==> config.mk <==
export PLATFORM = asap7
export DESIGN_NAME = hazard_stall_ctrl
export DESIGN_NICKNAME = d
export VERILOG_FILES = /design/src/rtl/hazard_pkg.sv /design/src/rtl/hazard_lu_detect.sv /design/src/rtl/hazard_stall_ctrl.sv
export SDC_FILE = /design/constraint.sdc
export NUM_CORES = 1
export LEC_CHECK = 0
export BUFFER_PORTS_ARGS = -buffer_cell BUFx4_ASAP7_75t_R
export CAP_MARGIN = 20
export CORE_UTILIZATION = 51
export CORNER = TC
export DETAILED_ROUTE_END_ITERATION = 8
export GPL_TIMING_DRIVEN = 0
export PLACE_DENSITY = 0.81
export SLEW_MARGIN = 20
export SYNTH_ARGS = -nofsm -noshare
export SYNTH_HDL_FRONTEND = slang
export SYNTH_SLANG_ARGS = --single-unit
export TNS_END_PERCENT = 20
==> constraint.sdc <==
# times in ps, capacitances in fF
create_clock -name clk -period 286 [get_ports clk]
set_input_delay 14.3 -clock clk [delete_from_list [all_inputs] [get_ports clk]]
set_output_delay 14.3 -clock clk [all_outputs]
set_load 10 [all_outputs]
==> src/rtl/hazard_pkg.sv <==
// +----------------------------------------------------------------------------+
// | Module      : hazard_pkg                                                   |
// | Description : Shared types and defaults for the hazard/stall controller.   |
// | Revision    : 1.0                                                          |
// +----------------------------------------------------------------------------+
`default_nettype none

package hazard_pkg;

  localparam int C_REG_W_DEFAULT = 5;

  typedef enum logic [0:0] {
    RUN     = 1'b0,
    MD_WAIT = 1'b1
  } hz_state_e;

endpackage

`default_nettype wire

==> src/rtl/hazard_lu_detect.sv <==
// +----------------------------------------------------------------------------+
// | Module      : hazard_lu_detect                                             |
// | Description : Combinational load-use hazard comparator (x0 never hazards). |
// | Revision    : 1.0                                                          |
// +----------------------------------------------------------------------------+
`default_nettype none

module hazard_lu_detect
  import hazard_pkg::*;
#(
  parameter int REG_W = C_REG_W_DEFAULT
) (
  input  logic [REG_W-1:0] i_rs1,
  input  logic [REG_W-1:0] i_rs2,
  input  logic             i_rs1_used,
  input  logic             i_rs2_used,
  input  logic             i_mem_read,
  input  logic [REG_W-1:0] i_rd,
  output logic             o_load_use
);

  logic w_rs1_hit;
  logic w_rs2_hit;

  assign w_rs1_hit  = i_rs1_used && (i_rs1 == i_rd);
  assign w_rs2_hit  = i_rs2_used && (i_rs2 == i_rd);
  assign o_load_use = i_mem_read && (i_rd != '0) && (w_rs1_hit || w_rs2_hit);

endmodule

`default_nettype wire

==> src/rtl/hazard_stall_ctrl.sv <==
// +----------------------------------------------------------------------------+
// | Module      : hazard_stall_ctrl                                            |
// | Description : PC / IF/ID / ID/EX write-enable and flush control with       |
// |               mul/div wait FSM. HAZARD_PERF_CNT_EN adds perf counters.     |
// | Revision    : 1.0                                                          |
// +----------------------------------------------------------------------------+
`default_nettype none

module hazard_stall_ctrl
  import hazard_pkg::*;
#(
  parameter int REG_W      = C_REG_W_DEFAULT,
  parameter int MD_TIMEOUT = 64
) (
  input  logic             clk,
  input  logic             rst,
  input  logic [REG_W-1:0] IFID_Rs1,
  input  logic [REG_W-1:0] IFID_Rs2,
  input  logic             IFID_Rs1_Used,
  input  logic             IFID_Rs2_Used,
  input  logic             IDEX_MemRead,
  input  logic [REG_W-1:0] IDEX_Rd,
  input  logic             Branch_Taken,
  input  logic             MulDiv_Start,
  input  logic             MulDiv_Done,
  input  logic             IMem_Ready,
  output logic             PC_Write,
  output logic             IFID_Write,
  output logic             IFID_Flush,
  output logic             IDEX_Write,
  output logic             IDEX_Flush,
  output logic             MD_Error
`ifdef HAZARD_PERF_CNT_EN
  ,
  output logic [31:0]      Stall_Cycles,
  output logic [31:0]      Flush_Count
`endif
);

  localparam int               CNT_W      = $clog2(MD_TIMEOUT + 1);
  localparam logic [CNT_W-1:0] C_CNT_LAST = CNT_W'(MD_TIMEOUT - 1);
  localparam logic [CNT_W-1:0] C_CNT_MAX  = {CNT_W{1'b1}};

  hz_state_e        r_state;
  hz_state_e        w_state_nxt;
  logic [CNT_W-1:0] r_cnt;
  logic [CNT_W-1:0] w_cnt_nxt;
  logic             r_md_error;
  logic             w_set_error;
  logic             w_load_use;
  logic             w_pc_write;
  logic             w_ifid_write;
  logic             w_ifid_flush;
  logic             w_idex_write;
  logic             w_idex_flush;

  hazard_lu_detect #(
    .REG_W (REG_W)
  ) u_lu_detect (
    .i_rs1      (IFID_Rs1),
    .i_rs2      (IFID_Rs2),
    .i_rs1_used (IFID_Rs1_Used),
    .i_rs2_used (IFID_Rs2_Used),
    .i_mem_read (IDEX_MemRead),
    .i_rd       (IDEX_Rd),
    .o_load_use (w_load_use)
  );

  always_comb begin
    w_pc_write   = 1'b1;
    w_ifid_write = 1'b1;
    w_ifid_flush = 1'b0;
    w_idex_write = 1'b1;
    w_idex_flush = 1'b0;
    w_state_nxt  = r_state;
    w_cnt_nxt    = r_cnt;
    w_set_error  = 1'b0;

    if (rst) begin
      w_pc_write   = 1'b0;
      w_ifid_write = 1'b0;
      w_idex_write = 1'b0;
      w_state_nxt  = RUN;
      w_cnt_nxt    = '0;
    end else begin
      case (r_state)
        RUN: begin
          if (Branch_Taken) begin
            w_ifid_flush = 1'b1;
            w_idex_flush = 1'b1;
          end else if (MulDiv_Start) begin
            // Start with Done in the same cycle is a single-cycle op
            if (!MulDiv_Done) begin
              w_state_nxt = MD_WAIT;
            end
            w_cnt_nxt = '0;
          end else if (w_load_use || !IMem_Ready) begin
            w_pc_write   = 1'b0;
            w_ifid_write = 1'b0;
            w_idex_flush = 1'b1;
          end
        end
        MD_WAIT: begin
          if (MulDiv_Done || (r_cnt == C_CNT_LAST)) begin
            w_state_nxt = RUN;
            w_cnt_nxt   = '0;
            w_set_error = !MulDiv_Done;
          end else begin
            w_pc_write   = 1'b0;
            w_ifid_write = 1'b0;
            w_idex_write = 1'b0;
            w_cnt_nxt    = (r_cnt == C_CNT_MAX) ? r_cnt : r_cnt + CNT_W'(1);
          end
        end
        default: begin
          w_state_nxt = RUN;
          w_cnt_nxt   = '0;
        end
      endcase
    end
  end

  always_ff @(posedge clk or posedge rst) begin
    if (rst) begin
      r_state    <= RUN;
      r_cnt      <= '0;
      r_md_error <= 1'b0;
    end else begin
      r_state <= w_state_nxt;
      r_cnt   <= w_cnt_nxt;
      if (w_set_error) begin
        r_md_error <= 1'b1;
      end
    end
  end

  assign PC_Write   = w_pc_write;
  assign IFID_Write = w_ifid_write;
  assign IFID_Flush = w_ifid_flush;
  assign IDEX_Write = w_idex_write;
  assign IDEX_Flush = w_idex_flush;
  assign MD_Error   = r_md_error;

`ifdef HAZARD_PERF_CNT_EN
  logic [31:0] r_stall_cycles;
  logic [31:0] r_flush_count;

  always_ff @(posedge clk or posedge rst) begin
    if (rst) begin
      r_stall_cycles <= '0;
      r_flush_count  <= '0;
    end else begin
      if (!w_pc_write) begin
        r_stall_cycles <= r_stall_cycles + 32'd1;
      end
      if ((r_state == RUN) && Branch_Taken) begin
        r_flush_count <= r_flush_count + 32'd1;
      end
    end
  end

  assign Stall_Cycles = r_stall_cycles;
  assign Flush_Count  = r_flush_count;
`endif

endmodule

`default_nettype wire

==> asap7_excerpts/config.mk <==
# Excerpt of asap7/config.mk
# A value set with ?= is a default, which the design's own settings replace.
export DONT_USE_CELLS          = *x1p*_ASAP7* *xp*_ASAP7*
export DONT_USE_CELLS          += SDF* ICG*
export MIN_ROUTING_LAYER       ?= M2
export MIN_CLK_ROUTING_LAYER   ?= M4
export MAX_ROUTING_LAYER       ?= M7
==> asap7_excerpts/tech.lef <==
# Excerpt of asap7/lef/asap7_tech_1x_201209.lef
LAYER M2
  TYPE ROUTING ;
  DIRECTION HORIZONTAL ;
  WIDTH 0.018 ;
  PITCH 0.045 0.036 ;
END M2
LAYER M3
  TYPE ROUTING ;
  DIRECTION VERTICAL ;
  PITCH 0.036 ;
  WIDTH 0.018 ;
END M3
LAYER M4
  TYPE ROUTING ;
  DIRECTION HORIZONTAL ;
  PITCH 0.048 ;
  WIDTH 0.024 ;
END M4
LAYER M5
  TYPE ROUTING ;
  DIRECTION VERTICAL ;
  PITCH 0.048 ;
  WIDTH 0.024 ;
END M5
LAYER M6
  TYPE ROUTING ;
  DIRECTION HORIZONTAL ;
  PITCH 0.064 ;
  WIDTH 0.032 ;
END M6
LAYER M7
  TYPE ROUTING ;
  DIRECTION VERTICAL ;
  PITCH 0.064 ;
  WIDTH 0.032 ;
  TYPE ROUTING ;
  DIRECTION VERTICAL ;
END M7
# Excerpt of asap7/lef/asap7sc7p5t_28_R_1x_220121a.lef
SITE asap7sc7p5t
  CLASS CORE ;
  SIZE 0.054 BY 0.270 ;
END asap7sc7p5t
==> asap7_excerpts/setRC.tcl <==
# Excerpt of asap7/setRC.tcl
# kohm/um and fF/um, for estimates until the routed wires are extracted.
set_layer_rc -layer M2 -resistance 4.62311E-02 -capacitance 1.84542E-01
set_layer_rc -layer M3 -resistance 3.63251E-02 -capacitance 1.53955E-01
set_layer_rc -layer M4 -resistance 2.03083E-02 -capacitance 1.89434E-01
set_layer_rc -layer M5 -resistance 1.93005E-02 -capacitance 1.71593E-01
set_layer_rc -layer M6 -resistance 1.18619E-02 -capacitance 1.76146E-01
set_layer_rc -layer M7 -resistance 1.25311E-02 -capacitance 1.47030E-01
set_wire_rc -signal -resistance 3.23151E-02 -capacitance 1.73323E-01
set_wire_rc -clock -resistance 5.13971E-02 -capacitance 1.44549E-01
==> asap7_excerpts/cells.lib <==
/* Parts of the Liberty data used for synthesis and timing (excerpt, values as in the source).
   Cells: for some kinds of gate, the type with the most total area after synthesis of the first
   run. Some cells of the worst setup path after synthesis of the first run are included. Delay
   tables are given for some arcs of that path. Of an arc's conditions, only those that set its
   delay on the path are kept. Further tables are examples, with their first few index points only.
   All files have the units and conditions of the first. Everything else is left out. */
/* asap7/lib/NLDM/asap7sc7p5t_AO_RVT_TT_nldm_211120.lib.gz */
library (asap7sc7p5t_AO_RVT_TT_nldm_211120) {
  delay_model : table_lookup;
  capacitive_load_unit (1,ff);
  leakage_power_unit : "1pW";
  time_unit : "1ps";
  voltage_unit : "1V";
  nom_temperature : 25;
  nom_voltage : 0.7;
  operating_conditions (PVT_0P7V_25C) {
    process : 1;
    temperature : 25;
    voltage : 0.7;
  }
  lu_table_template (delay_template_7x7_x1) {
    variable_1 : input_net_transition;
    variable_2 : total_output_net_capacitance;
  }
  cell (AOI21x1_ASAP7_75t_R) {
    area : 0.11664;
    pin (Y) {
      direction : output;
      function : "(!A1 * !B) + (!A2 * !B)";
      timing () {
        related_pin : "B";
        timing_sense : negative_unate;
        timing_type : combinational;
        when : "(A1 * !A2)";
        cell_rise (delay_template_7x7_x1) {
          index_1 ("5, 10, 20, 40, 80, 160, 320");
          index_2 ("0.36, 0.72, 1.44, 2.88, 5.76, 11.52, 23.04");
          values ( \
            "8.80199, 10.2761, 13.1697, 18.8431, 30.0584, 52.3643, 96.8933", \
            "10.3047, 11.7541, 14.7002, 20.4118, 31.6265, 53.9589, 98.4339", \
            "13.0771, 14.8806, 17.9231, 23.5692, 34.8207, 57.2122, 101.641", \
            "16.8376, 19.17, 23.2923, 30.0869, 41.5055, 63.7484, 108.211", \
            "21.7051, 24.8988, 30.3837, 39.5375, 54.1464, 77.5279, 121.396", \
            "28.1571, 32.4026, 39.7459, 52.1511, 71.3536, 102.296, 149.052", \
            "36.7224, 42.3474, 52.0501, 68.4358, 94.4841, 135.466, 197.9" \
          );
        }
      }
    }
    pin (A1) {
      direction : input;
      capacitance : 1.11252;
    }
    pin (A2) {
      direction : input;
      capacitance : 0.963289;
    }
    pin (B) {
      direction : input;
      capacitance : 1.13437;
    }
  }
}
/* asap7/lib/NLDM/asap7sc7p5t_INVBUF_RVT_TT_nldm_220122.lib.gz */
library (asap7sc7p5t_INVBUF_RVT_TT_nldm_211120) {
  lu_table_template (delay_template_7x7_x1) {
    variable_1 : input_net_transition;
    variable_2 : total_output_net_capacitance;
  }
  cell (BUFx6f_ASAP7_75t_R) {
    area : 0.1458;
    pin (Y) {
      direction : output;
      function : "A";
      timing () {
        related_pin : "A";
        timing_sense : positive_unate;
        timing_type : combinational;
        cell_fall (delay_template_7x7_x1) {
          index_1 ("5, 10, 20, 40, 80, 160, 320");
          index_2 ("2.88, 5.76, 11.52, 23.04, 46.08, 92.16, 184.32");
          values ( \
            "15.8558, 18.1043, 21.8641, 28.5753, 41.4033, 66.7055, 117.228", \
            "17.6858, 19.9362, 23.7036, 30.4251, 43.2495, 68.5685, 119.083", \
            "21.2604, 23.4789, 27.2467, 33.9522, 46.7578, 72.028, 122.543", \
            "27.2737, 29.6023, 33.501, 40.2615, 53.0502, 78.4474, 128.971", \
            "35.5785, 38.1133, 42.1747, 49.1103, 61.9839, 87.2891, 137.748", \
            "46.8189, 49.6562, 54.0969, 61.3466, 74.2953, 99.6163, 150.213", \
            "62.2754, 65.5446, 70.569, 78.3292, 91.6669, 116.761, 167" \
          );
        }
      }
    }
    pin (A) {
      direction : input;
      capacitance : 1.20287;
    }
  }
}
/* asap7/lib/NLDM/asap7sc7p5t_OA_RVT_TT_nldm_211120.lib.gz */
library (asap7sc7p5t_OA_RVT_TT_nldm_211120) {
  cell (OA21x2_ASAP7_75t_R) {
    area : 0.10206;
    leakage_power () {
      value : 177.822;
    }
    pin (Y) {
      direction : output;
      function : "(A1 * B) + (A2 * B)";
    }
    pin (A1) {
      direction : input;
      capacitance : 0.554684;
    }
    pin (A2) {
      direction : input;
      capacitance : 0.584891;
    }
    pin (B) {
      direction : input;
      capacitance : 0.572654;
    }
  }
}
/* asap7/lib/NLDM/asap7sc7p5t_SEQ_RVT_TT_nldm_220123.lib */
library (asap7sc7p5t_SEQ_RVT_TT_nldm_220123) {
  power_lut_template (passive_power_template_7x1) {
    variable_1 : input_transition_time;
  }
  cell (DFFASRHQNx1_ASAP7_75t_R) {
    area : 0.37908;
    leakage_power () {
      value : 288.555;
    }
    pin (QN) {
      direction : output;
      function : "IQN";
    }
    pin (CLK) {
      direction : input;
      capacitance : 0.462899;
      internal_power () {
        when : "(!D * !RESETN * !SETN * !QN)";
        rise_power (passive_power_template_7x1) {
          index_1 ("5, 10");
          values ( \
            "0.267014, 0.264108" \
          );
        }
      }
    }
    pin (D) {
      direction : input;
      capacitance : 0.561679;
    }
    pin (RESETN) {
      direction : input;
      capacitance : 0.73979;
    }
    pin (SETN) {
      direction : input;
      capacitance : 1.07945;
    }
    ff (IQN,IQNN) {
      clear : "!SETN";
      clocked_on : "CLK";
      next_state : "!D";
      preset : "!RESETN";
    }
  }
}
/* asap7/lib/NLDM/asap7sc7p5t_SIMPLE_RVT_TT_nldm_211120.lib.gz */
library (asap7sc7p5t_SIMPLE_RVT_TT_nldm_211120) {
  lu_table_template (delay_template_7x7_x1) {
    variable_1 : input_net_transition;
    variable_2 : total_output_net_capacitance;
  }
  power_lut_template (power_template_7x7_x1) {
    variable_1 : input_transition_time;
    variable_2 : total_output_net_capacitance;
  }
  cell (OR3x1_ASAP7_75t_R) {
    area : 0.08748;
    pin (Y) {
      direction : output;
      function : "(A) + (B) + (C)";
      timing () {
        related_pin : "B";
        timing_sense : positive_unate;
        timing_type : combinational;
        cell_fall (delay_template_7x7_x1) {
          index_1 ("5, 10, 20, 40, 80, 160, 320");
          index_2 ("0.72, 1.44, 2.88, 5.76, 11.52, 23.04, 46.08");
          values ( \
            "27.4302, 31.0292, 36.947, 47.2419, 66.3424, 103.807, 178.462", \
            "28.5706, 32.1562, 38.094, 48.3869, 67.5059, 104.964, 179.622", \
            "30.9661, 34.5532, 40.4876, 50.7821, 69.9154, 107.366, 182.025", \
            "35.4464, 39.0772, 45.0603, 55.3883, 74.5117, 111.955, 186.613", \
            "42.1911, 46.0072, 52.2006, 62.8343, 82.1971, 119.682, 194.327", \
            "52.2049, 56.285, 62.7755, 73.5906, 93.0974, 131.046, 205.641", \
            "67.7803, 72.1708, 79.2073, 90.3937, 110.074, 147.822, 223.104" \
          );
        }
      }
    }
    pin (A) {
      direction : input;
      capacitance : 0.591509;
    }
    pin (B) {
      direction : input;
      capacitance : 0.553062;
    }
    pin (C) {
      direction : input;
      capacitance : 0.553348;
    }
  }
  cell (XNOR2x2_ASAP7_75t_R) {
    area : 0.16038;
    leakage_power () {
      value : 236.537;
    }
    pin (Y) {
      direction : output;
      function : "(A * B) + (!A * !B)";
      internal_power () {
        related_pin : "B";
        when : "!A";
        rise_power (power_template_7x7_x1) {
          index_1 ("5, 10");
          index_2 ("1.44, 2.88, 5.76");
          values ( \
            "0.489691, 0.497529, 0.505231", \
            "0.485732, 0.493245, 0.500665" \
          );
        }
      }
    }
    pin (A) {
      direction : input;
      capacitance : 0.972655;
    }
    pin (B) {
      direction : input;
      capacitance : 0.940348;
    }
  }
}
# --- Word level (Yosys, flattened, before mapping) ---
# Cells that the tools add are included.
word_totals:
  register_bits: 9
  elab_cells: 54
op_classes:
  n_addsub: 1
  n_eq_ne: 7
  mux: 31
  n_bitwise: 1
  reduce_logical: 11
ops:
  columns: ["op", "count"]
  rows:
  - ["$mux W7", 5]
  - ["$mux W1", 23]
  - ["$pmux W7 S2", 1]
  - ["$eq A5 B5 Y1", 2]
  - ["$add A7 B1 Y7 const B", 1]
  - ["$eq A7 B6 Y1 const B", 1]
  - ["$eq A7 B7 Y1 const B", 1]
  - ["$ne A3 B3 Y1 const B", 2]
  - ["$reduce_bool A5 Y1", 1]
  - ["$logic_and A1 B1 Y1", 4]
  - ["$ne A4 B4 Y1 const B", 1]
  - ["$pmux W1 S2", 2]
  - ["$logic_or A1 B1 Y1", 3]
  - ["$reduce_and A3 Y1", 1]
  - ["$logic_not A1 Y1", 2]
  - ["$not A1 Y1", 1]

# --- Logic depth before layout (Yosys ltp) ---
# Gate-level depths: netlist of the first run.
depth:
  depth_word: 10
  ltp_mapped: 7
  depth_no_buf: 4

# --- Modules after synthesis ---
# From an unflattened synthesis of the first run, not the netlist that was laid out.
unflattened:
  cells_unflattened: 82
  area_unflattened_um2: 10.993
modules_own_cells:
  columns: ["mod", "n_inst", "cells_each", "area_per_inst_um2", "seq_area_each_um2"]
  rows:
  - ["hazard_stall_ctrl", 1, 66, 8.763, 3.412]
  - ["hazard_lu_detect", 1, 16, 2.231, 0.000]

# --- Least setup slack after synthesis of the first run ---
# Ideal clock, no wire load.
synth_timing:
  path_kind: "reg2out"
  from: "register r_cnt[0]"
  to: "output port PC_Write"
  arrival_time_ps: 318.4
  t_required_ps: 271.7
  slack_ps: -46.7
  path_stages_with_launch: 8
  path_cell_list: "DFFASRHQNx1 > BUFx6f > OR5x1 > BUFx6f > OA31x2 > OR3x1 > AOI21x1 > BUFx2"
synth_between:
  elab_chain_len: 5
synth_rtl:
  columns: ["element", "line", "source"]
  rows:
  - ["start: declaration", "hazard_stall_ctrl.sv:46", "logic [CNT_W-1:0] r_cnt;"]
  - ["start signal: assignment", "hazard_stall_ctrl.sv:130", "r_cnt <= w_cnt_nxt;"]
  - ["$eq A7 B6 Y1", "hazard_stall_ctrl.sv:104", "if (MulDiv_Done || (r_cnt == C_CNT_LAST)) begin"]
  - ["$logic_or A1 B1 Y1", "hazard_stall_ctrl.sv:104", null]
  - ["$mux W1", null, null]
  - ["$pmux W1 S2", null, null]
  - ["$mux W1", null, null]
  - ["end: declaration", "hazard_stall_ctrl.sv:27", "output logic PC_Write,"]
# No other way between the ends.

# --- Worst setup path after layout of the first run ---
layout_timing:
  from: "register r_cnt[0]"
  to: "output port PC_Write"
layout_between:
  elab_chain_len: 5
layout_rtl:
  columns: ["element", "line", "source"]
  rows:
  - ["$eq A7 B6 Y1", "hazard_stall_ctrl.sv:104", null]
  - ["$logic_or A1 B1 Y1", "hazard_stall_ctrl.sv:104", null]
  - ["$mux W1", "hazard_stall_ctrl.sv:104", null]
  - ["$pmux W1 S2", "hazard_stall_ctrl.sv:86", "case (r_state)"]
  - ["$mux W1", "hazard_stall_ctrl.sv:79", "if (rst) begin"]
# No other way between the ends.

# --- The excerpt's cells in the synthesized netlist of the first run ---
synth_cell_usage:
  columns: ["cell_type", "count", "total_area_um2"]
  rows:
  - ["DFFASRHQNx1", 9, 3.412]
  - ["XNOR2x2", 10, 1.604]
  - ["OA21x2", 5, 0.510]
  - ["AOI21x1", 3, 0.350]
  - ["OR3x1", 4, 0.350]
  - ["BUFx6f", 2, 0.292]
  - ["types not in the excerpt (23)", 52, 5.030]
  - ["total", 85, 11.547]

# --- Cell delays on the worst setup path before layout of the first run ---
# Ideal clock, no wire load.
synth_launch:
  path_kind: "reg2out"
  launch_clk_at_ps: 0.0
synth_arcs:
  columns: ["cell_type", "pins", "edges", "input_transition_ps", "fanout", "load_cap_fF", "cell_delay_ps", "out_arrival_ps"]
  rows:
  - ["DFFASRHQNx1", "CLK to QN", "rise to fall", 0.0, 1, 1.20, 54.5, 54.5]
  - ["BUFx6f", "A to Y", "fall to fall", 25.6, 8, 6.19, 25.5, 80.0]
  - ["OR5x1", "E to Y", "fall to fall", 12.1, 1, 1.20, 50.0, 129.9]
  - ["BUFx6f", "A to Y", "fall to fall", 20.0, 5, 4.93, 22.8, 152.8]
  - ["OA31x2", "A3 to Y", "fall to fall", 10.4, 3, 2.12, 26.7, 179.5]
  - ["OR3x1", "B to Y", "fall to fall", 15.7, 1, 1.13, 32.0, 211.5]
  - ["AOI21x1", "B to Y", "fall to rise", 14.8, 2, 10.53, 51.7, 263.2]
  - ["BUFx2", "A to Y", "rise to rise", 95.8, 1, 10.00, 55.2, 318.4]
synth_path_end:
  arrival_time_ps: 318.4
  t_required_ps: 271.7
  slack_ps: -46.7

==> impl_metrics.csv, run 1 <==
group,metric,value,unit
run_status,run_status,"complete, but fails checks",
run_status,violations,"setup timing",
synthesis,synth.cell_area,11.55,um^2
layout,area_growth_syn_to_layout,46.60,%
clock_tree,clock_tree.htree_level_count,1,
pwr,power.share.sequential,0.236,
clock_tree,tritoncts,"done",
route,vias_per_cell,6.006,
placement,dpl.hpwl,194.2,um
route,route.detailed.wl_per_inst,1.448,um
floorplan,core_region_area,21.56,um^2
placement,gpl.final_weighted_congestion,0.4853,
critical_path,worstSetupPathType,"reg -> out",
clock_tree,number_of_clock_buffers_inserted_by_tritoncts,3,
route,postRouteAntennaNets,0,
floorplan,die_height,6.758,um
sta,worst_slew_margin_rel,0.8129,
global_routing,grt_util_all_layers,0.07241,
synthesis,synth-seq-cells,9,
route,drt_iter0_drc,33,
critical_path,category_of_the_worst_setup_path_launch_point,"register",
placement,pre_cts_ws,-12.09,ps
clock_tree,worstSkewPairLatency,39,ps
synthesis,synthDistinctLibCells,29,
global_routing,pin_count_of_the_biggest_net_entering_global_routing,16,
clock_tree,path_clk_slew,18,ps
critical_path,r2r-start,"r_cnt[0]",
sta,transition_time_of_the_tightest_slew_check_pin,59.86,ps
synthesis,synth_top_cells_by_area,"DFFASRHQNx1_ASAP7_75t_R (30%), XNOR2x2_ASAP7_75t_R (14%), OA21x2_ASAP7_75t_R (4.4%)",
floorplan,standard_cell_rows,17,
pwr,leakage,14.14,nW
sta,postLayoutSetupSlackWorst,-28.78,ps
sta,finalClockSkew,2.772,ps
sta,rsz_0062_raised_after_global_routing,"true",
synthesis,synth_top_cell_area_share,0.2955,
critical_path,timing.critical_path.fanout_max,3,
global_routing,grt_first_pass_wirelength,400,um
route,detailedRoute.firstPassIterationCount,2,
sta,post-route-min-period,314.8,ps
synthesis,synth_sequential_area_ratio,0.2955,
global_routing,grt_pass1_vias,946,
floorplan,start_util,0.5355,
pwr,power.clock.fraction,0.303,
synthesis,synth-warning-count,1,
min_path,hold-path-endpoint,"r_cnt[5]",
pwr,total_switching_power,0.03107,mW
clock_tree,cts_max_path_buffers,2,
placement,i_o_buffers,29,
sta,setup_viol_count_final,2,
critical_path,reg2reg_depth,6,
layout,final_net_count,156,
route,route.detailed.drc,0,
pwr,sw_frac_of_total,0.3534,
sta,final_min_period_over_clock_period,1.101,
sta,slew_violations,0,
critical_path,cp_data_required_time,272,ps
layout,n_antenna_cell,0,
route,route.vias.total,991,
sta,maxClockFrequency,3177,MHz
flow_run,drv_cap,0,
clock_tree,clock_sink_count,9,
pwr,p_int,0.05683,mW
min_path,min_from,"MulDiv_Start",
floorplan,die_area,45.67,um^2
min_path,hp-class,"in -> reg",
pwr,p_comb_frac,0.461,
synthesis,number_of_instances_in_the_synthesized_netlist,85,
synthesis,syn_area_per_cell,0.1358,um^2
min_path,worst_hold_path.num_cells,3,
synthesis,synth_area_leader_cell,"DFFASRHQNx1_ASAP7_75t_R",
critical_path,r2r_setup_slack,30,ps
critical_path,timing.critical_path.to_type,"output port",
floorplan,die-width,6.758,um
pwr,power_density_normalized_to_cell_area,5194,mW/mm^2
layout,final_layout_size_suffix_gt1_frac,0.5038,
sta,final_hold_viol_count,0,
pwr,power.ir.vdd_worst,2547,uV
route,postRouteWirelength,239,um
critical_path,rr_endpoint,"r_cnt[4]",
floorplan,io-pin-count,30,
sta,finalSetupTns,-49.16,ps
sta,holdWs,9.498,ps
clock_tree,root_buffer,"BUFx2_ASAP7_75t_R",
critical_path,critPathArrivalTime,300,ps
global_routing,grt-ovfl-total,0,
==> routing by layer <==
layer	global-route usage	wire length, um
M5	0.05419	28
M6	0	0
M7	0	0
M2	0.1395	71
M4	0.02695	20
M3	0.1377	119
==> power by group through the flow <==
stage / registers [mW] / clock network [mW] / logic [mW]
2_1_floorplan: 0.0213 / 0 / 0.0235
5_1_grt: 0.0207 / 0.0284 / 0.0420
4_1_cts: 0.0207 / 0.0271 / 0.0395
6_report: 0.0208 / 0.0267 / 0.0405
3_5_place_dp: 0.0213 / 0 / 0.0378
3_3_place_gp: 0.0213 / 0 / 0.0374
==> cell usage in the layout (no fill, tap or decap), types with 4 or more instances in the layout <==
cell,synthesis,final
AND4x1_ASAP7_75t_R,4,4
AO21x1_ASAP7_75t_R,5,5
BUFx2_ASAP7_75t_R,3,5
BUFx3_ASAP7_75t_R,1,6
BUFx4_ASAP7_75t_R,0,25
BUFx6f_ASAP7_75t_R,2,4
DFFASRHQNx1_ASAP7_75t_R,9,9
INVx1_ASAP7_75t_R,8,8
OA21x2_ASAP7_75t_R,5,5
OR3x1_ASAP7_75t_R,4,4
TIEHIx1_ASAP7_75t_R,1,9
XNOR2x2_ASAP7_75t_R,10,10
==> sequential cells by signal, indices dropped and copies added, names as in the netlist <==
signal,count
MD_Error,1
r_cnt,7
r_state,1
==> cell families after synthesis <==
logic type	after synthesis	synth area share
AND/OR/NAND/NOR	27	0.2323
AO/OA/AOI/OAI	23	0.2424
buffers and inverters	15	0.08712
XOR/XNOR	10	0.1389
flip-flops	9	0.2955
other	1	0.003788
==> area by class of cell <==
| type | instances | area (um^2) |
|---|---|---|
| tie | 9 | 0.3937 |
| fill | 116 | 4.636 |
| tap | 34 | 0.9914 |
| timing repair buffer | 35 | 3.703 |
| multi-input combinational | 60 | 7.086 |
| sequential | 9 | 3.412 |
| inverter | 9 | 0.4082 |
| buffer | 5 | 0.6415 |
| clock buffer | 4 | 0.2916 |
==> cell usage after synthesis <==
cell                     instances
AOI211x1_ASAP7_75t_R             2
OR3x1_ASAP7_75t_R                4
AO21x1_ASAP7_75t_R               5
XNOR2x2_ASAP7_75t_R             10
AOI22x1_ASAP7_75t_R              1
NAND2x1_ASAP7_75t_R              3
OR4x1_ASAP7_75t_R                3
AOI21x1_ASAP7_75t_R              3
AND3x1_ASAP7_75t_R               2
AND2x2_ASAP7_75t_R               3
OA31x2_ASAP7_75t_R               1
INVx2_ASAP7_75t_R                1
INVx1_ASAP7_75t_R                8
BUFx6f_ASAP7_75t_R               2
OA21x2_ASAP7_75t_R               5
NOR2x2_ASAP7_75t_R               1
BUFx3_ASAP7_75t_R                1
DFFASRHQNx1_ASAP7_75t_R          9
NOR2x1_ASAP7_75t_R               3
TIEHIx1_ASAP7_75t_R              1
BUFx2_ASAP7_75t_R                3
AND5x1_ASAP7_75t_R               1
OR5x1_ASAP7_75t_R                2
OA211x2_ASAP7_75t_R              1
OAI21x1_ASAP7_75t_R              3
AOI221x1_ASAP7_75t_R             1
AND4x1_ASAP7_75t_R               4
AO32x1_ASAP7_75t_R               1
NOR3x1_ASAP7_75t_R               1
==> per-stage QoR <==
step	total power [mW]	utilization	cells	cell area (um^2)
after floorplan	0.04476	-	93	11.98
after global placement	0.05871	0.7390	156	15.94
after detailed placement	0.05904	0.7390	156	15.94
after CTS	0.08728	0.7735	163	16.68
after global routing	0.09115	0.7850	165	16.93
final	0.08792	0.7850	165	16.93
==> what timing repair did <==
item / 4_1_cts / 5_1_grt
setup buffers: 2 / 3
pin swaps: 0 / 2
resized for setup: 5 / 5
cloned: 0 / 0
endpoints found under the hold margin: 9 / 0
hold buffers: 1 / 0
setup endpoints to repair: 4 / 4
==> worst max-delay path, cell delays in order, from the launching register on <==
cell and delay, ps:
DFFASRHQNx1_ASAP7_75t_R 60, BUFx6f_ASAP7_75t_R 22, OR5x1_ASAP7_75t_R 54, OA31x2_ASAP7_75t_R 31, OR3x1_ASAP7_75t_R 33, AOI21x1_ASAP7_75t_R 20, BUFx6f_ASAP7_75t_R 22, BUFx12f_ASAP7_75t_R 18
==> worst max path at each step <==
stage	end	cells past startpoint	from	slack, ps
6_report	PC_Write	7	r_cnt[0]	-29
5_1_grt	PC_Write	7	r_cnt[0]	-38
4_1_cts	IFID_Write	7	r_cnt[1]	-34
3_5_place_dp	PC_Write	8	r_cnt[1]	-12
3_3_place_gp	PC_Write	8	r_cnt[1]	-12
2_1_floorplan	PC_Write	7	r_cnt[1]	-30
(Power assumes the default switching activity.)
==> run 2, diff against run 1 <==
--- a/config.mk
+++ b/config.mk
@@ -6,9 +6,10 @@
 export NUM_CORES = 1
 export LEC_CHECK = 0
 export BUFFER_PORTS_ARGS = -buffer_cell BUFx4_ASAP7_75t_R
-export CAP_MARGIN = 20
 export CORE_UTILIZATION = 51
 export CORNER = TC
+export CTS_BUF_LIST = BUFx4_ASAP7_75t_R BUFx8_ASAP7_75t_R BUFx16f_ASAP7_75t_R
+export CTS_CLUSTER_DIAMETER = 25
 export DETAILED_ROUTE_END_ITERATION = 8
 export GPL_TIMING_DRIVEN = 0
 export PLACE_DENSITY = 0.81
==> run 2 against run 1 <==
Effect of this change: the run still ends with setup timing unresolved; sequential share of layout area is 0.37 points lower; maximum frequency is 2.4% lower; combinational power is 2% higher; critical path depth stayed put; via count is 0.20% lower; clock skew is 1.3 ps lower; first-iteration DRC count is 6.1% higher; clock power is 40% higher; sequential cell count stayed put; setup slack worse by 7.7 ps; final cell count is 0.61% higher; global-route usage is 0.17 points lower.
==> impl_metrics.csv, run 2 (synthesis results as in run 1) <==
group,metric,value,unit
run_status,run_status,"complete, but fails checks",
run_status,violations,"setup timing",
min_path,hp-class,"in -> reg",
min_path,worst_hold_path.num_cells,3,
pwr,total_switching_power,0.03123,mW
route,drt_iter0_drc,35,
layout,top_register,"r_cnt",
route,route.vias.total,989,
layout,most-common-layout-cells,"BUFx4_ASAP7_75t_R (29), XNOR2x2_ASAP7_75t_R (10), DFFASRHQNx1_ASAP7_75t_R (9), TIEHIx1_ASAP7_75t_R (9), INVx1_ASAP7_75t_R (8)",
placement,gpl.final_weighted_congestion,0.4853,
sta,maxClockFrequency,3101,MHz
clock_tree,worstSkewPairLatency,47,ps
placement,placed_cells,156,
critical_path,timing.critical_path.to_type,"output port",
route,vias_per_cell,5.958,
layout,multi_input_area,7.144,um^2
flow_run,drv_cap,0,
floorplan,die_height,6.758,um
layout,final_common_cell,"BUFx4_ASAP7_75t_R",
global_routing,grt_first_pass_wirelength,399,um
sta,transition_time_of_the_tightest_slew_check_pin,59.17,ps
layout,layout.area.seq,3.412,um^2
critical_path,category_of_the_worst_setup_path_launch_point,"register",
critical_path,crit_path_frequent_cell,"BUFx6f_ASAP7_75t_R",
critical_path,worstSetupPathType,"reg -> out",
clock_tree,cts_max_path_buffers,2,
layout,final_net_count,157,
global_routing,grt_pass1_vias,952,
route,route.detailed.wl_per_inst,1.464,um
pwr,power.share.sequential,0.209,
sta,worst_slew_margin_rel,0.8151,
floorplan,standard_cell_rows,17,
pwr,power_density_normalized_to_cell_area,5767,mW/mm^2
sta,final_hold_viol_count,0,
critical_path,critical-path-slowest-cell,"DFFASRHQNx1_ASAP7_75t_R",
route,postRouteAntennaNets,0,
min_path,hold-path-endpoint,"r_cnt[5]",
pwr,sw_frac_of_total,0.3140,
critical_path,crit_chain,"BUFx6f > OR5x1 > OA31x2 > OR3x1 > AOI21x1 > BUFx6f > BUFx12f",
clock_tree,path_clk_slew,14,ps
floorplan,core_region_area,21.56,um^2
layout,final.fill_count,108,
pwr,p_comb_frac,0.415,
pwr,power.ir.vdd_worst,2976,uV
route,route.detailed.drc,0,
global_routing,grt_util_all_layers,0.07073,
sta,post-route-min-period,322.5,ps
pwr,power.clock.fraction,0.376,
route,detailedRoute.firstPassIterationCount,2,
placement,dpl_cell_area,15.94,um^2
min_path,min_from,"MulDiv_Start",
global_routing,grt-ovfl-total,0,
layout,stdcell_count,166,
clock_tree,root_buffer,"BUFx4_ASAP7_75t_R",
layout,final_layout_size_suffix_gt1_frac,0.5152,
route,postRouteWirelength,243,um
floorplan,die-width,6.758,um
critical_path,r2r-start,"r_cnt[0]",
sta,finalClockSkew,1.451,ps
sta,setup_viol_count_final,2,
layout,n_antenna_cell,0,
critical_path,rr_endpoint,"r_cnt[1]",
sta,slew_violations,0,
layout,area_growth_syn_to_layout,49.37,%
sta,postLayoutSetupSlackWorst,-36.50,ps
critical_path,cp_data_required_time,272,ps
clock_tree,number_of_clock_buffers_inserted_by_tritoncts,3,
critical_path,timing.critical_path.fanout_max,3,
layout,largest_reg_flops,7,
placement,i_o_buffers,29,
critical_path,critPathArrivalTime,308,ps
critical_path,r2r_setup_slack,12,ps
floorplan,die_area,45.67,um^2
clock_tree,tritoncts,"done",
sta,rsz_0062_raised_after_global_routing,"true",
floorplan,start_util,0.5355,
clock_tree,clock_sink_count,9,
placement,dpl.hpwl,194.2,um
clock_tree,clock_tree.htree_level_count,1,
critical_path,critical_path.max_stage_delay,59,ps
global_routing,pin_count_of_the_biggest_net_entering_global_routing,16,
floorplan,io-pin-count,30,
pwr,p_int,0.06823,mW
layout,post-route-cell-area,17.25,um^2
sta,final_min_period_over_clock_period,1.128,
pwr,leakage,14.74,nW
critical_path,reg2reg_depth,7,
==> run 2: cell types whose count changed in the layout (fill, tap and decap cells not counted) <==
cell,previous run,this run
BUFx2_ASAP7_75t_R,5,1
BUFx3_ASAP7_75t_R,6,7
BUFx4_ASAP7_75t_R,25,29
BUFx4f_ASAP7_75t_R,3,1
BUFx6f_ASAP7_75t_R,4,6
NOR2x1_ASAP7_75t_R,3,2
NOR2x2_ASAP7_75t_R,1,2
==> run 2: power by group through the flow <==
stage / registers (mW) / logic, mW / clock network, mW
2_1_floorplan: 0.0213 / 0.0235 / 0
3_3_place_gp: 0.0213 / 0.0374 / 0
3_5_place_dp: 0.0213 / 0.0378 / 0
4_1_cts: 0.0208 / 0.0396 / 0.0378
5_1_grt: 0.0208 / 0.0428 / 0.0391
6_report: 0.0208 / 0.0413 / 0.0374
==> run 2: layer usage <==
metal  global-route usage  routed length, um
M2                 0.1412                 72
M3                 0.1377                123
M4                0.02406                 20
M5                0.04532                 26
M6                      0                  0
M7                      0                  0
==> run 2: worst max-delay path, delay by kind of cell (launching register included) <==
kind	cells	cell delay (ps)
simple gates	2	87
buf+inv	3	62
flops	1	59
compound gates	2	52
==> run 2: area by class of cell <==
class                           count  share of cell area
Tap cell                           34             0.05748
Tie cell                            9             0.02282
Buffer                              5             0.03888
Sequential cell                     9              0.1978
Inverter                            9             0.02367
Timing Repair Buffer               36              0.2215
Multi-Input combinational cell     60              0.4142
Clock buffer                        4             0.02367
==> run 2: how the worst max path moves through the flow <==
stage                         from    endpoint  cells past startpoint
after floorplan           r_cnt[1]    PC_Write                      7
after global placement    r_cnt[1]    PC_Write                      8
after detailed placement  r_cnt[1]    PC_Write                      8
after CTS                 r_cnt[1]  IFID_Write                      7
after global routing      r_cnt[0]    PC_Write                      7
final                     r_cnt[0]    PC_Write                      7
==> run 2: stage by stage <==
step                      setup slack (ps)  setup TNS [ps]  hold slack (ps)    util  power [mW]
after global placement              -11.53          -11.53            39.91  0.7390     0.05871
after CTS                           -41.01          -81.60            3.515  0.7796     0.09818
after global routing                -43.99          -82.43            3.757  0.7999      0.1028
final                               -36.50          -64.70            3.055  0.7999     0.09948
after detailed placement            -12.09          -12.09            40.37  0.7390     0.05904
after floorplan                     -29.94          -29.94            6.994       -     0.04476
==> run 2: timing repair <==
item,CTS,global route
gates resized for setup,6,7
hold buffers,1,0
setup buffers,2,4
gates cloned,0,0
setup endpoints to repair,4,4
pin swaps,0,2
hold endpoints to repair,9,0
==> run 3, diff against run 2 <==
--- a/config.mk
+++ b/config.mk
@@ -13,6 +13,7 @@
 export DETAILED_ROUTE_END_ITERATION = 8
 export GPL_TIMING_DRIVEN = 0
 export PLACE_DENSITY = 0.81
+export SETUP_SLACK_MARGIN = 10.0
 export SLEW_MARGIN = 20
 export SYNTH_ARGS = -nofsm -noshare
 export SYNTH_HDL_FRONTEND = slang
==> run 3 against run 2 <==
Effect of this change: the run still ends with setup timing unresolved; final cell count fell by 1.8%; sequential share of layout area rose by 0.32 points; first-iteration DRC count fell by 43%; sequential cell count did not move; design area fell by 1.6%; via count fell by 2.7%; global-route usage did not move; maximum frequency fell by 1.5%; largest power group unchanged; highest routed layer unchanged.
==> impl_metrics.csv, run 3 (synthesis results as in run 1) <==
group,metric,value,unit
placement,i_o_buffers,29,
route,routedLengthm2,68,um
sta,finalClockSkew,1.436,ps
critical_path,category_of_the_worst_setup_path_launch_point,"register",
critical_path,cp_data_required_time,272,ps
route,route.vias.total,962,
floorplan,die_height,6.758,um
critical_path,critPathLaunch,"r_cnt[1]",
critical_path,r2r_setup_slack,22,ps
sta,post-route-min-period,327.5,ps
critical_path,crit_end,"IFID_Write",
layout,post-route-cell-area,16.97,um^2
floorplan,start_util,0.5355,
critical_path,worst_path_dominant_cell_family,"buffers and inverters",
floorplan,core_region_area,21.56,um^2
placement,gpl.final_weighted_congestion,0.4853,
placement,dpl_cell_area,15.94,um^2
critical_path,worstSetupPathType,"reg -> out",
critical_path,cp_num_cells,7,
layout,stdcell_count,163,
layout,finalCoreUtilization,0.7870,
critical_path,critPathArrivalTime,313,ps
pwr,power.ir.vdd_worst,3191,uV
layout,most-common-layout-cells,"BUFx4_ASAP7_75t_R (30), XNOR2x2_ASAP7_75t_R (10), DFFASRHQNx1_ASAP7_75t_R (9), TIEHIx1_ASAP7_75t_R (9), INVx1_ASAP7_75t_R (8)",
route,vias_per_cell,5.902,
pwr,power_density_normalized_to_cell_area,5814,mW/mm^2
run_status,violations,"setup timing",
critical_path,critical_path.max_stage_delay,56,ps
route,route.detailed.wl_per_inst,1.405,um
global_routing,grt_util_all_layers,0.07073,
flow_run,drv_cap,0,
sta,final_min_period_over_clock_period,1.145,
route,route.detailed.drc,0,
min_path,hp-class,"in -> reg",
route,postRouteWirelength,229,um
route,drt_iter0_drc,20,
sta,postLayoutSetupSlackWorst,-41.55,ps
route,postRouteAntennaNets,0,
clock_tree,worstSkewPairLatency,47,ps
sta,transition_time_of_the_tightest_slew_check_pin,59.20,ps
layout,largest_reg_flops,7,
critical_path,reg2reg_depth,7,
layout,n_antenna_cell,0,
route,m3WireLength,119,um
floorplan,io-pin-count,30,
clock_tree,path_clk_slew,14,ps
sta,worst_slew_margin_rel,0.8150,
global_routing,grt-ovfl-total,0,
global_routing,grt_pass1_vias,957,
placement,dpl.hpwl,194.2,um
route,detailedRoute.firstPassIterationCount,2,
critical_path,timing.critical_path.to_type,"output port",
global_routing,grt_first_pass_wirelength,399,um
layout,area_growth_syn_to_layout,46.97,%
critical_path,critPathBufInv,3,
sta,final_hold_viol_count,0,
sta,maxClockFrequency,3053,MHz
layout,final_layout_size_suffix_gt1_frac,0.4961,
clock_tree,root_buffer,"BUFx4_ASAP7_75t_R",
floorplan,die_area,45.67,um^2
floorplan,standard_cell_rows,17,
sta,rsz_0062_raised_after_global_routing,"true",
layout,top_register,"r_cnt",
critical_path,timing.critical_path.fanout_max,3,
run_status,run_status,"complete, but fails checks",
global_routing,pin_count_of_the_biggest_net_entering_global_routing,16,
clock_tree,cts_max_path_buffers,2,
critical_path,critical-path-slowest-cell,"DFFASRHQNx1_ASAP7_75t_R",
pwr,leakage,14.31,nW
critical_path,r2r-start,"r_cnt[1]",
critical_path,rr_endpoint,"r_cnt[4]",
sta,setup_viol_count_final,2,
layout,final_common_cell,"BUFx4_ASAP7_75t_R",
layout,final.fill_count,119,
clock_tree,clock_tree.htree_level_count,1,
clock_tree,tritoncts,"done",
floorplan,die-width,6.758,um
clock_tree,number_of_clock_buffers_inserted_by_tritoncts,3,
route,m4WireLength,18,um
layout,final_net_count,154,
clock_tree,clock_sink_count,9,
sta,slew_violations,0,
critical_path,crit_chain,"BUFx3 > OR5x1 > BUFx6f > OA31x2 > OR3x1 > AOI21x1 > BUFx4",
placement,placed_cells,156,
run 3: cell type report:
class | instances | area [um^2] | share of cell area
well taps | 34 | 0.9914 | 0.05842
inverters | 9 | 0.4082 | 0.02406
tie cells | 9 | 0.3937 | 0.02320
repair buffers | 32 | 3.455 | 0.2036
multi-input cells | 60 | 7.086 | 0.4175
clock buffers | 4 | 0.4082 | 0.02406
plain buffers | 6 | 0.8165 | 0.04811
flip-flops and latches | 9 | 3.412 | 0.2010
run 3: worst min path at each step:
stage | from | endpoint | slack (ps) | cells past startpoint
after floorplan | rst | MD_Error | 7 | 1
after global placement | rst | r_cnt[1] | 40 | 2
after detailed placement | rst | r_state | 40 | 2
after CTS | MulDiv_Start | r_cnt[5] | 4 | 3
after global routing | MulDiv_Start | r_cnt[5] | 4 | 3
final | MulDiv_Start | r_cnt[5] | 3 | 3
run 3: routing by layer:
metal  global-route usage  vias to the layer above  share of wire
M7                      0                        -              0
M6                      0                        0              0
M5                0.04532                        0           0.10
M4                0.02406                       24          0.079
M3                 0.1399                       67           0.52
M2                 0.1386                      492           0.30
M1                      -                      379              -
run 3: repair_timing:
| item | in CTS | in global routing |
|---|---|---|
| hold endpoints to repair | 9 | 0 |
| resized for setup | 10 | 1 |
| hold buffers | 1 | 0 |
| setup buffers | 2 | 0 |
| endpoints found under the setup margin | 4 | 4 |
| pin swaps | 2 | 2 |
run 3: metrics by stage:
stage	TNS [ps]	power (mW)	setup WS, ps	hold WS, ps
finish	-82.59	0.09867	-41.55	3.316
floorplan	-29.94	0.04476	-29.94	6.994
global route	-100.7	0.1019	-50.51	3.736
global placement	-11.53	0.05871	-11.53	39.91
detailed placement	-12.09	0.05904	-12.09	40.37
CTS	-81.60	0.09897	-41.01	3.515
run 3: report_power, final:
| group | switching, mW | internal (mW) | total (mW) |
|---|---|---|---|
| Clock | 0.0125 | 0.0249 | 0.0374 |
| Sequential | 0.000122 | 0.0207 | 0.0208 |
| Combinational | 0.0183 | 0.0222 | 0.0405 |
run 3: tightest hold or removal path, delay by kind of cell:
family                 cells  cell delay (ps)
AO/OA/AOI/OAI              2               29
buffers and inverters      1               21
